<file path="src/rtl/hilo_muldiv.sv">
// hilo_muldiv: MIPS HI/LO register pair with its multiply/divide datapath.
// Handles MTHI, MTLO, MULT, MULTU, DIV and DIVU. Multi-cycle operations run
// 32 magnitude iterations and then one sign-fix cycle. While they run, busy
// stays high and hi/lo keep their previous values until the fix cycle.
// Build option: define HILO_FAST_MULT_EN to use a single-cycle 32x32
// multiplier for MULT/MULTU. Divide is the same in both builds.
module hilo_muldiv (
  input  logic        clk,
  input  logic        reset,
  input  logic        issue,
  input  logic [5:0]  funct,
  input  logic [1:0]  HI_write,
  input  logic [1:0]  LO_write,
  input  logic [31:0] rs_data,
  input  logic [31:0] rt_data,
  output logic [31:0] hi,
  output logic [31:0] lo,
  output logic        busy
);

  localparam logic [5:0] F_MTHI  = 6'h11;
  localparam logic [5:0] F_MTLO  = 6'h13;
  localparam logic [5:0] F_MULT  = 6'h18;
  localparam logic [5:0] F_MULTU = 6'h19;
  localparam logic [5:0] F_DIV   = 6'h1a;
  localparam logic [5:0] F_DIVU  = 6'h1b;

  typedef enum logic [1:0] {
    S_IDLE = 2'd0,
    S_RUN  = 2'd1,
    S_FIX  = 2'd2
  } state_t;

  // Two's-complement magnitude (or negation) when neg is set.
  function automatic logic [31:0] neg32(input logic [31:0] v, input logic neg);
    return neg ? (~v + 32'd1) : v;
  endfunction

  // Conditional 64-bit negation, used for the product sign fix.
  function automatic logic [63:0] neg64(input logic [63:0] v, input logic neg);
    return neg ? (~v + 64'd1) : v;
  endfunction

  state_t      state_q, state_d;
  logic [4:0]  cnt_q, cnt_d;
  logic [31:0] rem_q, rem_d;     // divide: partial remainder; multiply: upper accumulator
  logic [31:0] quo_q, quo_d;     // divide: dividend/quotient; multiply: multiplier/lower product
  logic [31:0] opb_q, opb_d;     // divisor or multiplicand magnitude
  logic        op_div_q, op_div_d;
  logic        neg_q_q, neg_q_d; // quotient/product must be negated
  logic        neg_r_q, neg_r_d; // remainder must be negated (dividend sign)
  logic        div0_q, div0_d;
  logic [31:0] rs_raw_q, rs_raw_d;
  logic [31:0] hi_q, hi_d;
  logic [31:0] lo_q, lo_d;
  logic        busy_q, busy_d;

  logic        accept_s;
  logic        start_s;
  logic        sgn_a_s, sgn_b_s;
  logic [32:0] div_shift_s;
  logic [32:0] div_diff_s;
  logic [31:0] div_rem_s, div_quo_s;
  logic [32:0] mul_sum_s;
  logic [31:0] mul_rem_s, mul_quo_s;
  logic [63:0] prod_fix_s;
`ifdef HILO_FAST_MULT_EN
  logic [63:0] prod_s_s, prod_u_s;
`endif

  // Accept decode: valid instruction, not busy, targets HI/LO, known funct.
  always_comb begin
    accept_s = 1'b0;
    if (issue && !busy_q && ((HI_write == 2'b11) || (LO_write == 2'b11))) begin
      case (funct)
        F_MTHI, F_MTLO, F_MULT, F_MULTU, F_DIV, F_DIVU: accept_s = 1'b1;
        default:                                       accept_s = 1'b0;
      endcase
    end else begin
      accept_s = 1'b0;
    end
  end

  // One datapath iteration each for restoring divide and shift-add multiply.
  always_comb begin
    div_shift_s = {rem_q, quo_q[31]};
    div_diff_s  = div_shift_s - {1'b0, opb_q};
    if (div_shift_s >= {1'b0, opb_q}) begin
      div_rem_s = div_diff_s[31:0];
      div_quo_s = {quo_q[30:0], 1'b1};
    end else begin
      div_rem_s = div_shift_s[31:0];
      div_quo_s = {quo_q[30:0], 1'b0};
    end
    mul_sum_s  = {1'b0, rem_q} + (quo_q[0] ? {1'b0, opb_q} : 33'd0);
    mul_rem_s  = mul_sum_s[32:1];
    mul_quo_s  = {mul_sum_s[0], quo_q[31:1]};
    prod_fix_s = neg64({rem_q, quo_q}, neg_q_q);
`ifdef HILO_FAST_MULT_EN
    // Low 64 bits of the sign-extended product equal the signed product.
    prod_s_s = {{32{rs_data[31]}}, rs_data} * {{32{rt_data[31]}}, rt_data};
    prod_u_s = {32'd0, rs_data} * {32'd0, rt_data};
`endif
  end

  // Next-state and next-register logic for the IDLE/RUN/FIX sequencer.
  always_comb begin
    state_d  = state_q;
    cnt_d    = cnt_q;
    rem_d    = rem_q;
    quo_d    = quo_q;
    opb_d    = opb_q;
    op_div_d = op_div_q;
    neg_q_d  = neg_q_q;
    neg_r_d  = neg_r_q;
    div0_d   = div0_q;
    rs_raw_d = rs_raw_q;
    hi_d     = hi_q;
    lo_d     = lo_q;
    start_s  = 1'b0;
    // funct bit0 clear selects the signed variant of MULT/DIV.
    sgn_a_s  = ~funct[0] & rs_data[31];
    sgn_b_s  = ~funct[0] & rt_data[31];

    case (state_q)
      S_IDLE: begin
        if (accept_s) begin
          case (funct)
            F_MTHI: hi_d = rs_data;
            F_MTLO: lo_d = rs_data;
            F_MULT, F_MULTU: begin
`ifdef HILO_FAST_MULT_EN
              if (funct == F_MULT) begin
                {hi_d, lo_d} = prod_s_s;
              end else begin
                {hi_d, lo_d} = prod_u_s;
              end
`else
              start_s = 1'b1;
`endif
            end
            F_DIV, F_DIVU: start_s = 1'b1;
            default: start_s = 1'b0;
          endcase
        end else begin
          start_s = 1'b0;
        end
        if (start_s) begin
          state_d  = S_RUN;
          cnt_d    = 5'd0;
          rem_d    = 32'd0;
          quo_d    = neg32(rs_data, sgn_a_s);
          opb_d    = neg32(rt_data, sgn_b_s);
          op_div_d = funct[1];
          neg_q_d  = sgn_a_s ^ sgn_b_s;
          neg_r_d  = sgn_a_s;
          div0_d   = funct[1] & (rt_data == 32'd0);
          rs_raw_d = rs_data;
        end else begin
          state_d = S_IDLE;
        end
      end
      S_RUN: begin
        if (op_div_q) begin
          rem_d = div_rem_s;
          quo_d = div_quo_s;
        end else begin
          rem_d = mul_rem_s;
          quo_d = mul_quo_s;
        end
        if (cnt_q == 5'd31) begin
          state_d = S_FIX;
          cnt_d   = 5'd0;
        end else begin
          cnt_d = cnt_q + 5'd1;
        end
      end
      S_FIX: begin
        if (op_div_q) begin
          if (div0_q) begin
            lo_d = 32'hFFFF_FFFF;
            hi_d = rs_raw_q;
          end else begin
            lo_d = neg32(quo_q, neg_q_q);
            hi_d = neg32(rem_q, neg_r_q);
          end
        end else begin
          {hi_d, lo_d} = prod_fix_s;
        end
        state_d = S_IDLE;
      end
      default: begin
        state_d = S_IDLE;
        cnt_d   = 5'd0;
      end
    endcase

    busy_d = (state_d != S_IDLE);
  end

  // State and datapath registers with synchronous reset.
  always_ff @(posedge clk) begin
    if (reset) begin
      state_q  <= S_IDLE;
      cnt_q    <= 5'd0;
      rem_q    <= 32'd0;
      quo_q    <= 32'd0;
      opb_q    <= 32'd0;
      op_div_q <= 1'b0;
      neg_q_q  <= 1'b0;
      neg_r_q  <= 1'b0;
      div0_q   <= 1'b0;
      rs_raw_q <= 32'd0;
      hi_q     <= 32'd0;
      lo_q     <= 32'd0;
      busy_q   <= 1'b0;
    end else begin
      state_q  <= state_d;
      cnt_q    <= cnt_d;
      rem_q    <= rem_d;
      quo_q    <= quo_d;
      opb_q    <= opb_d;
      op_div_q <= op_div_d;
      neg_q_q  <= neg_q_d;
      neg_r_q  <= neg_r_d;
      div0_q   <= div0_d;
      rs_raw_q <= rs_raw_d;
      hi_q     <= hi_d;
      lo_q     <= lo_d;
      busy_q   <= busy_d;
    end
  end

  assign hi   = hi_q;
  assign lo   = lo_q;
  assign busy = busy_q;

endmodule

</file>
<file path="config.mk">
export PLATFORM = ihp-sg13g2
export DESIGN_NAME = hilo_muldiv
export DESIGN_NICKNAME = d
export VERILOG_FILES = /design/src/rtl/hilo_muldiv.sv
export SDC_FILE = /design/constraint.sdc
export NUM_CORES = 1
export LEC_CHECK = 0
export ABC_CLOCK_PERIOD_IN_PS = 2400
export BUFFER_PORTS_ARGS = -buffer_cell sg13g2_buf_2
export CORE_ASPECT_RATIO = 0.75
export CORE_MARGIN = 20
export CORE_UTILIZATION = 55
export DETAILED_ROUTE_END_ITERATION = 12
export PLACE_DENSITY = 0.77
export REMOVE_ABC_BUFFERS = 1
export SYNTH_ARGS = -nofsm -noshare
export SYNTH_HDL_FRONTEND = slang
export SYNTH_SLANG_ARGS = --single-unit
</file>
<file path="constraint.sdc">
create_clock -name clk -period 2.4 [get_ports clk]
set_clock_uncertainty 0.1 [all_clocks]
set_input_delay 0.24 -clock clk [delete_from_list [all_inputs] [get_ports clk]]
set_output_delay 0.24 -clock clk [all_outputs]
set_load 0.02 [all_outputs]
</file>
Word-level counts from Yosys, hierarchy flattened
Cells that the tools add are included.
Word-level totals
  flip-flop bits (word level): 204
  bits of input ports: 77
  output and inout port bits: 65
  word-level logic and storage cells: 99
Cells by class
  add/subtract/negate cells: 8
  order comparisons: 1
  equality and inequality tests: 15
  multiplexer cells: 35
  bitwise gates (word level): 11
  reductions and logical operators: 16
Operator list (count)
  32-bit 2-to-1 mux: 18
  32-bit one-hot mux with 2 select lines: 4
  32-bit by 1-bit adder with 32-bit output, second input constant: 4
  32-bit inverter: 4
  64-bit by 1-bit adder with 64-bit output, second input constant: 1
  64-bit 2-to-1 mux: 1
  64-bit inverter: 1
  6-bit by 5-bit == test with 1-bit output, second input constant: 6
  32-bit by 32-bit adder with 33-bit output: 1
  33-bit by 32-bit greater-or-equal comparator with 1-bit output: 1
  32-bit zero test: 1
  32-bit subtractor: 1
  5-bit one-hot mux with 3 select lines: 1
  5-bit 2-to-1 mux: 2
  1-bit 2-to-1 mux: 7
  2-bit == test, second input constant: 3
  2-bit by 1-bit != test with 1-bit output, second input constant: 3
  2-bit AND reduction: 3
  3-bit AND reduction: 2
  2-bit nonzero test: 3
  6-bit OR reduction: 1
  5-bit by 1-bit adder with 5-bit output, second input constant: 1
  5-bit == test, second input constant: 1
  2-bit one-hot mux with 2 select lines: 1
  other kinds (11): 15

Depth between registers and ports, before layout
Gate-level depths: netlist (run 1).
  depth after elaboration: 9
  depth in mapped cells: 19
  depth with buffers taken out: 13

Worst setup path after synthesis (run 1)
OpenSTA, ideal clock, no wires.
  path type: reg2reg
  from: reg quo_q[0]
  to: reg hi_q[15] (netlist: hi[15])
  library setup time: 129 ps
  arrival: 2145 ps
  data required time: 2171 ps
  setup slack: 26 ps
  stages on the path, launching flop included: 19
  path buffers: 5
  period minus slack after synthesis: 2374 ps
  cells stage by stage: dfrbpq_1 buf_2 or4_1 buf_1 nor4_2 nand3b_1 or4_1 buf_2 or4_1 or2_1 buf_2 buf_4 nor4_1 nor2_1 xor2_1 o21ai_1 nand2_1 o21ai_1 a21oi_1
On the way
  word-level cells in the longest chain between the ends: 5
RTL lines
  from (decl): line 47  | logic [31:0] quo_q, quo_d;
  from (signal assigned): line 221  | quo_q <= quo_d;
  64-bit inverter: line 41  | return neg ? (~v + 64'd1) : v;
  64-bit by 1-bit adder with 64-bit output: line 41
  64-bit 2-to-1 mux: line 41
  32-bit 2-to-1 mux: line 179  | if (op_div_q) begin
  32-bit one-hot mux with 2 select lines: line 125  | case (state_q)
  to (signal assigned): line 228  | hi_q <= hi_d;
  to (decl): line 54  | logic [31:0] hi_q, hi_d;
Every way passes these cells.
A chain may end at the register's enable or synchronous reset.

Worst setup path after layout (run 1)
  from: reg quo_q[1]
  to: reg hi_q[10] (netlist: hi[10])
The elaborated chain is that of the path after synthesis.

==> flow_summary.json, run 1 <==
{
  "status": "finished with violations",
  "violations": "negative setup slack",
  "gp_congestion": 0.550,
  "fin_crit_sh_pct": 108,
  "min_period_ns": 2.58,
  "clk_latency_ns": 0.26,
  "fmax_mhz": 387,
  "ys_seq_elements": 204,
  "dieWidth_um": 328,
  "hp-class": "in -> reg",
  "final-hold-violation-count": 0,
  "htree_levels": 2,
  "area_growth_pct": 19.5,
  "crit_fanout": 8,
  "clock_path_buffers": 3,
  "ys.flop_type": "dfrbpq_1",
  "drive_above_1_share_pct": 11.0,
  "postSynthCellCount": 2748,
  "dr_wl_metal3_mm": 40.8,
  "powerDensity_mw_per_mm2": 213,
  "drv_slew": 0,
  "cp.arrival_ns": 2.61,
  "rsz0062_at_grt": "true",
  "synth_area_per_cell_um2": 12.4,
  "fp.coreArea_mm2": 0.0609,
  "highest_layer": "Metal5",
  "cts.clk_slew.worst_paths_ns": 0.03,
  "synth_top_area_share_pct": 29.2,
  "dpl.hpwl_mm": 71.5,
  "antenna_found_initial": 0,
  "r2r_setup_slack_ns": -0.18,
  "drv_fanout": 0,
  "drt_pass1_iterations": 7,
  "fin_util_pct": 67.2,
  "track_usage_pct": 13.4,
  "relSlewSlack_pct": 76.4,
  "nFillCells": 3225,
  "cellLeakagePower_nw": 1440,
  "routed_wl_mm": 89.3,
  "seqCellArea_mm2": 0.0100,
  "antenna_cells": 0,
  "overflow": 0,
  "cts_root_buffer": "buf_16",
  "synth_top_area_cell": "dfrbpq_1",
  "setup_viol": 58,
  "multi_input_area_mm2": 0.0209,
  "grt_max_degree": 9,
  "tap-cell-count": 0,
  "cts_tree": "built",
  "cts_num_sinks": 204,
  "dieArea_mm2": 0.0839,
  "syn_area_mm2": 0.0342,
  "path_class": "reg -> reg",
  "maxCapViolCount": 0,
  "finalPower_mw": 8.70,
  "yosys-top-cells-area": "dfrbpq_1, o21ai_1, xnor2_1, a21oi_1, buf_1",
  "worst_setup_path_end_kind": "flop",
  "ioPinCount": 142,
  "grt_pass1_wl_mm": 137,
  "yosysWarnings": 1,
  "worst_slack_ns": -0.183,
  "synth_cell_types": 37,
  "cts_hold_repair.buffers": 0,
  "fin_nets": 3453,
  "port-buffer-count": 141,
  "ir_worst_vdd_mv": 13.9,
  "critPathRequiredTime_ns": 2.43,
  "tightest_slew_ns": 0.591,
  "start_kind": "flop",
  "dp.cells": 3292,
  "initial_core_util_pct": 56.2,
  "stdcell_count": 3377,
  "drt-initial-drc-count": 1474,
  "vias": 21292,
  "avgViaCountPerCell": 6.31,
  "antenna_left": 0,
  "die_h_um": 256,
  "wire_per_inst_um": 26.5,
  "rows": 56,
  "wl_metal2_mm": 42.4,
  "first_global_vias": 20561,
  "drcViolationCount": 0,
  "final.setup.tns_ns": -3.28,
  "seq_area_frac_synth_pct": 29.2,
  "numCtsBuffers": 31,
  "metal4_length_mm": 5.92
}
## cell type report
type / count / share of cell area [%]
clock buffers: 33 / 3.66
clock inverters: 1 / 0.0266
inverters: 100 / 1.34
multi-input cells: 2061 / 51.1
flip-flops and latches: 204 / 24.5
tie cells: 204 / 3.62
repair buffers: 774 / 15.7
## flip-flops by register name, indices dropped and copies added, names as in the netlist, 2 cells and up
signal,cells
rem_q,32
rs_raw_q,32
lo,32
quo_q,32
cnt_q,5
opb_q,32
state_q,2
hi,32
## routing by layer
layer	up-vias	GRT usage, %
Metal5	-	0
Metal4	28	0.564
Metal3	1051	22.5
Metal2	9725	31.6
Metal1	10488	-
## power breakdown
group | internal, mW | switching [mW] | total [mW]
sequential | 4.64 | 0.0185 | 4.66
combinational | 0.385 | 0.537 | 0.922
clock | 2.00 | 1.12 | 3.12
## cell usage in the layout (no fill, tap or decap), types with 7 or more instances in the layout
cell type / n
or3_1: 11
mux2_1: 34
a21oi_2: 21
and3_1: 9
inv_1: 99
xor2_1: 63
a22oi_1: 63
nor3_2: 10
nand3_1: 51
dfrbpq_1: 183
nor4_1: 17
or2_1: 26
dfrbpq_2: 21
xnor2_1: 192
and2_1: 30
nor2_2: 11
buf_4: 14
nor2b_1: 34
a21oi_1: 234
buf_1: 539
o21ai_1: 325
nand2_2: 7
nor3_1: 100
buf_16: 36
or4_1: 15
tiehi: 204
buf_2: 206
nor4_2: 21
a21o_1: 17
nand2_1: 262
buf_8: 12
nand3b_1: 8
nand4_1: 23
nand2b_1: 91
a221oi_1: 89
nor2_1: 279
## synthesized netlist by cell type, drive strengths merged (40+ instances only)
cell,count
xor2,63
nand2b,96
xnor2,192
nand3,51
a221oi,89
o21ai,325
nor2b,40
nor2,290
inv,100
nor3,110
a22oi,63
dfrbpq,204
nand2,269
buf,382
a21oi,255
## critical path: stages, from the launching register on
cell	delay (ns)
dfrbpq_2	0.18
or4_1	0.22
nor4_2	0.17
nand3b_1	0.16
buf_1	0.10
or4_1	0.27
or4_1	0.27
or2_1	0.14
buf_8	0.10
buf_16	0.08
o21ai_1	0.14
xnor2_1	0.13
o21ai_1	0.14
o21ai_1	0.12
o21ai_1	0.07
nor2_1	0.06
## stage by stage
stage	hold slack, ns	instance area, um^2	setup WS (ns)
after floorplan	0.169	32500	-2.02
after global placement	0.185	38300	-0.160
after detailed placement	0.188	38300	-0.189
after CTS	0.0554	40100	-0.0469
after global routing	0.0568	40900	-0.271
final	0.0871	40900	-0.183
## final timing paths
path | startpoint | end | depth (start not counted)
setup reg to reg | quo_q[1]$_SDFFE_PP0P_ | hi[10]$_SDFFE_PP0P_ | 15
setup / recovery | quo_q[1]$_SDFFE_PP0P_ | hi[10]$_SDFFE_PP0P_ | 15
hold / removal | funct[1] | op_div_q$_SDFFE_PP0P_ | 3
hold reg to reg | rs_raw_q[18]$_SDFFE_PP0P_ | rs_raw_q[18]$_SDFFE_PP0P_ | 2
## repair_timing
item | 4_1_cts | 5_1_grt
endpoints found under the hold margin | 0 | 0
gates resized for setup | 30 | 95
gates cloned | 0 | 0
pin swaps | 24 | 94
endpoints found under the setup margin | 54 | 66
setup buffers | 24 | 33
## cells by family (layout without fill, tap and decap cells)
logic type / Yosys count / after routing / share of synthesized area [%]
buf+inv: 482 / 908 / 10.7
flops: 204 / 204 / 29.2
other cells: 1 / 204 / 0.0212
mux: 34 / 34 / 1.80
xor+xnor: 255 / 255 / 10.8
compound gates: 749 / 749 / 21.8
simple gates: 1023 / 1023 / 25.6
No activity file was read; power rests on OpenSTA's default activity.
==> run 2, diff against run 1 <==
SKIP_CTS_REPAIR_TIMING = 1   (was not set)
==> run 2 against run 1 <==
The flow still finishes with violations (negative setup slack). Global-route usage fell by 0.090 points. Via count down 0.70%. Clock power about the same. Combinational power up 2%. Worst hold slack got worse by 0.0019 ns. Critical endpoint is now rem_q[13]$_SDFFE_PP0P_. Largest power group unchanged.
==> flow_summary.json, run 2 (synthesized netlist as in run 1, its figures left out) <==
{
  "clock_path_buffers": 3,
  "critPathRequiredTime_ns": 2.43,
  "dp.cells": 3292,
  "cts_root_buffer": "buf_16",
  "first_global_vias": 20438,
  "avgViaCountPerCell": 6.28,
  "setup_viol": 38,
  "antenna_found_initial": 0,
  "htree_levels": 2,
  "tightest_slew_ns": 0.633,
  "track_usage_pct": 13.3,
  "port-buffer-count": 141,
  "grt_pass1_wl_mm": 136,
  "drcViolationCount": 0,
  "initial_core_util_pct": 56.2,
  "cts_num_sinks": 204,
  "dieArea_mm2": 0.0839,
  "final-hold-violation-count": 0,
  "stdcell_count": 3368,
  "r2r_cells": 18,
  "place_worst_setup_slack_ns": -0.189,
  "rows": 56,
  "rsz0062_at_grt": "true",
  "drv_fanout": 0,
  "path_depth": 18,
  "placed_cell_area_mm2": 0.0383,
  "cellLeakagePower_nw": 1450,
  "cts.clk_slew.worst_paths_ns": 0.03,
  "final.setup.tns_ns": -1.84,
  "antenna_left": 0,
  "drv_slew": 0,
  "critPathTopFamily": "compound AO/OA/AOI/OAI gates",
  "wire_per_inst_um": 26.5,
  "fin_crit_sh_pct": 105,
  "numCtsBuffers": 31,
  "powerDensity_mw_per_mm2": 214,
  "status": "finished with violations",
  "grt_max_degree": 9,
  "final_common_cell": "buf_1",
  "fin_nets": 3444,
  "mostFrequentLayoutCells": "buf_1, o21ai_1, nor2_1",
  "seqCellArea_mm2": 0.0100,
  "fp.coreArea_mm2": 0.0609,
  "relSlewSlack_pct": 74.8,
  "cpMostUsedCell": "o21ai_1",
  "hp-class": "in -> reg",
  "fin_util_pct": 67.0,
  "cp-endpoint": "rem_q[13]$_SDFFE_PP0P_",
  "worst_setup_path_end_kind": "flop",
  "violations": "negative setup slack",
  "drt_pass1_iterations": 5,
  "worst-path-buf-inv": 5,
  "tap-cell-count": 0,
  "drt-initial-drc-count": 1568,
  "cts_tree": "built",
  "slowest_delay_ns": 0.19,
  "cp_cell_sequence": "nand2b_1 > a221oi_1 > buf_1 > o21ai_1 > a21oi_1 > or3_1 > o21ai_1 > buf_1 > a21oi_2 > nor3_1 > o21ai_1 > nand3_1 > buf_8 > buf_1 > buf_4 > a221oi_1 > xnor2_1 > o21ai_1",
  "timing.rr.end": "rem_q[13]$_SDFFE_PP0P_",
  "vias": 21143,
  "finalPower_mw": 8.71,
  "fmax_mhz": 395,
  "drive_above_1_share_pct": 10.5,
  "clk_latency_ns": 0.26,
  "ir_worst_vdd_mv": 17.0,
  "die_h_um": 256,
  "ioPinCount": 142,
  "start_kind": "flop",
  "crit_fanout": 7,
  "multi_input_area_mm2": 0.0208,
  "worst_slack_ns": -0.131,
  "dpl.hpwl_mm": 71.5,
  "nFillCells": 3240,
  "routed_wl_mm": 89.1,
  "maxCapViolCount": 0,
  "dieWidth_um": 328,
  "cp-startpoint": "opb_q[1]$_SDFFE_PP0P_",
  "antenna_cells": 0,
  "area_growth_pct": 19.2,
  "r2r_start": "opb_q[1]$_SDFFE_PP0P_",
  "whs_path_depth": 3,
  "min_period_ns": 2.53,
  "gp_congestion": 0.550,
  "r2r_setup_slack_ns": -0.13,
  "overflow": 0,
  "fin_area_mm2": 0.0408,
  "cp_slowest_cell": "dfrbpq_2",
  "cp.arrival_ns": 2.56,
  "hold_ws_ns": 0.0852,
  "path_class": "reg -> reg"
}
-- run 2: per-layer routing --
layer	vias to the layer above	GRT usage, %	routed length (um)
Metal2	9645	31.4	42200
Metal5	-	0	128
Metal3	993	22.4	40900
Metal1	10477	-	-
Metal4	28	0.420	5880
-- run 2: worst reg2reg max path, stage by stage, from the launching register on --
cell and delay, ns:
dfrbpq_2 0.19, nand2b_1 0.10, a221oi_1 0.19, buf_1 0.11, o21ai_1 0.11, a21oi_1 0.11
or3_1 0.15, o21ai_1 0.11, buf_1 0.11, a21oi_2 0.11, nor3_1 0.07, o21ai_1 0.12
nand3_1 0.15, buf_8 0.13, buf_1 0.08, buf_4 0.08, a221oi_1 0.17, xnor2_1 0.11
o21ai_1 0.10
-- run 2: layout make-up --
type,count,area share (%)
Tie cell,204,3.63
Clock buffer,33,3.67
Sequential cell,204,24.6
Clock inverter,1,0.0267
Multi-Input combinational cell,2061,51.0
Timing Repair Buffer,765,15.7
Inverter,100,1.34
-- run 2: worst min path at each step --
stage	end	slack, ns	start
floorplan	rs_raw_q[10]$_SDFFE_PP0P_	0.17	rs_raw_q[10]$_SDFFE_PP0P_
global placement	lo[20]$_SDFFE_PP0P_	0.18	lo[20]$_SDFFE_PP0P_
detailed placement	rs_raw_q[18]$_SDFFE_PP0P_	0.19	rs_raw_q[18]$_SDFFE_PP0P_
CTS	op_div_q$_SDFFE_PP0P_	0.06	funct[1]
global route	op_div_q$_SDFFE_PP0P_	0.06	funct[1]
finish	op_div_q$_SDFFE_PP0P_	0.09	funct[1]
-- run 2: where the power goes --
group / internal, mW / switching [mW] / total [mW]
sequential: 4.64 / 0.0181 / 4.66
clock: 2.00 / 1.11 / 3.12
combinational: 0.409 / 0.531 / 0.940
total: 7.05 / 1.66 / 8.71
==> run 3, diff against run 2 <==
GPL_TIMING_DRIVEN = 0   (was not set)
REMOVE_ABC_BUFFERS = not set   (was 1)
SLEW_MARGIN = 25   (was not set)
==> run 3 against run 2 <==
The run still ends with negative setup slack unresolved. Via count increased by 10%. Cell count up 2.2%. Worst hold slack got worse by 0.025 ns. Largest power group unchanged.
==> flow_summary.json, run 3 (synthesized netlist as in run 1, its figures left out) <==
{
  "initial_core_util_pct": 56.2,
  "stdcell_count": 3443,
  "antenna_found_initial": 0,
  "clock_path_buffers": 3,
  "drcViolationCount": 0,
  "fin_nets": 3519,
  "ir_worst_vdd_mv": 5.52,
  "place_worst_setup_slack_ns": -1.64,
  "die_h_um": 256,
  "cpMostUsedCell": "o21ai_1",
  "fp.coreArea_mm2": 0.0609,
  "drive_above_1_share_pct": 13.0,
  "path_depth": 20,
  "cts_tree": "built",
  "cp_cell_sequence": "buf_8 > nand2b_1 > a221oi_1 > buf_1 > o21ai_1 > a21oi_2 > or3_1 > o21ai_1 > buf_2 > a21oi_2 > nor4_2 > o21ai_1 > nand3_1 > buf_8 > buf_16 > buf_16 > buf_1 > a221oi_1 > xnor2_1 > o21ai_1",
  "antenna_cells": 0,
  "finalPower_mw": 9.09,
  "dieArea_mm2": 0.0839,
  "rows": 56,
  "hold_ws_ns": 0.0605,
  "final_common_cell": "buf_1",
  "overflow": 0,
  "gp_congestion": 0.568,
  "track_usage_pct": 17.2,
  "cts.clk_slew.worst_paths_ns": 0.03,
  "port-buffer-count": 105,
  "drt-initial-drc-count": 2447,
  "numCtsBuffers": 31,
  "cp.arrival_ns": 2.91,
  "status": "finished with violations",
  "relSlewSlack_pct": 77.2,
  "cts_num_sinks": 204,
  "antenna_left": 0,
  "first_global_vias": 21383,
  "tap-cell-count": 0,
  "whs_path_depth": 3,
  "worst-path-buf-inv": 7,
  "final-hold-violation-count": 0,
  "critPathRequiredTime_ns": 2.42,
  "drv_fanout": 0,
  "setup_viol": 79,
  "worst_setup_path_end_kind": "flop",
  "drv_slew": 0,
  "maxCapViolCount": 0,
  "mostFrequentLayoutCells": "buf_1, o21ai_1, nor2_1",
  "area_growth_pct": 25.6,
  "critPathTopFamily": "compound AO/OA/AOI/OAI gates",
  "dp.cells": 3264,
  "dieWidth_um": 328,
  "drt_pass1_iterations": 5,
  "slowest_delay_ns": 0.21,
  "start_kind": "flop",
  "grt_max_degree": 9,
  "hp-class": "in -> reg",
  "vias": 23323,
  "fmax_mhz": 346,
  "violations": "negative setup slack",
  "avgViaCountPerCell": 6.77,
  "htree_levels": 2,
  "cellLeakagePower_nw": 1400,
  "cts_root_buffer": "buf_16",
  "rsz0062_at_grt": "true",
  "clk_latency_ns": 0.26,
  "crit_fanout": 8,
  "worst_slack_ns": -0.488,
  "routed_wl_mm": 119,
  "min_period_ns": 2.89,
  "fin_crit_sh_pct": 120,
  "powerDensity_mw_per_mm2": 212,
  "tightest_slew_ns": 0.572,
  "r2r_cells": 20,
  "dpl.hpwl_mm": 94.0,
  "path_class": "reg -> reg",
  "wire_per_inst_um": 34.4,
  "cp_slowest_cell": "a221oi_1",
  "ioPinCount": 142,
  "grt_pass1_wl_mm": 163
}
-- run 3: cell types whose count changed in the layout (fill, tap and decap cells not counted), sizes merged --
cell,previous run,this run
buf,798,873
-- run 3: final timing paths --
kind                                                 from                   endpoint  slack [ns]
worst max-delay path                opb_q[1]$_SDFFE_PP0P_      rem_q[1]$_SDFFE_PP0P_       -0.49
worst min-delay path                           rs_data[0]   rs_raw_q[0]$_SDFFE_PP0P_        0.06
worst max register to register      opb_q[1]$_SDFFE_PP0P_      rem_q[1]$_SDFFE_PP0P_       -0.49
worst min register to register  rs_raw_q[23]$_SDFFE_PP0P_  rs_raw_q[23]$_SDFFE_PP0P_        0.20
-- run 3: report_power, final --
part | switching (mW) | total (mW) | internal, mW
Clock | 1.15 | 3.16 | 2.00
Combinational | 0.674 | 1.29 | 0.615
Sequential | 0.00806 | 4.65 | 4.64
Total | 1.83 | 9.09 | 7.26
-- run 3: area by class of cell --
| class | count | area, um^2 |
|---|---|---|
| multi-input cells | 2061 | 21100 |
| fillers | 2978 | 17900 |
| flip-flops and latches | 204 | 10000 |
| repair buffers | 492 | 4900 |
| plain buffers | 348 | 3380 |
| clock buffers | 33 | 1500 |
| tie cells | 204 | 1480 |
| inverters | 100 | 561 |
| clock inverters | 1 | 10.9 |
-- run 3: through the flow --
stage / TNS, ns / instance area (um^2) / utilization, %
floorplan: 0 / 35700 / -
global placement: -32.79 / 36600 / 60.2
detailed placement: -66.50 / 38100 / 62.6
CTS: -64.16 / 39600 / 65.1
global route: -31.14 / 42900 / 70.5
finish: -23.41 / 42900 / 70.5
-- run 3: metal layers --
layer	routed length [um]	track usage, %	up-vias
Metal5	4440	1.79	-
Metal3	57600	31.7	2015
Metal4	12200	1.77	256
Metal1	-	-	10618
Metal2	44400	33.4	10434
-- run 3: worst min-delay path, delay by kind of cell --
| kind | cells | cell delay (ns) |
|---|---|---|
| AND/OR/NAND/NOR | 1 | 0.03 |
| buffers and inverters | 1 | 0.06 |
| AO/OA/AOI/OAI | 1 | 0.05 |
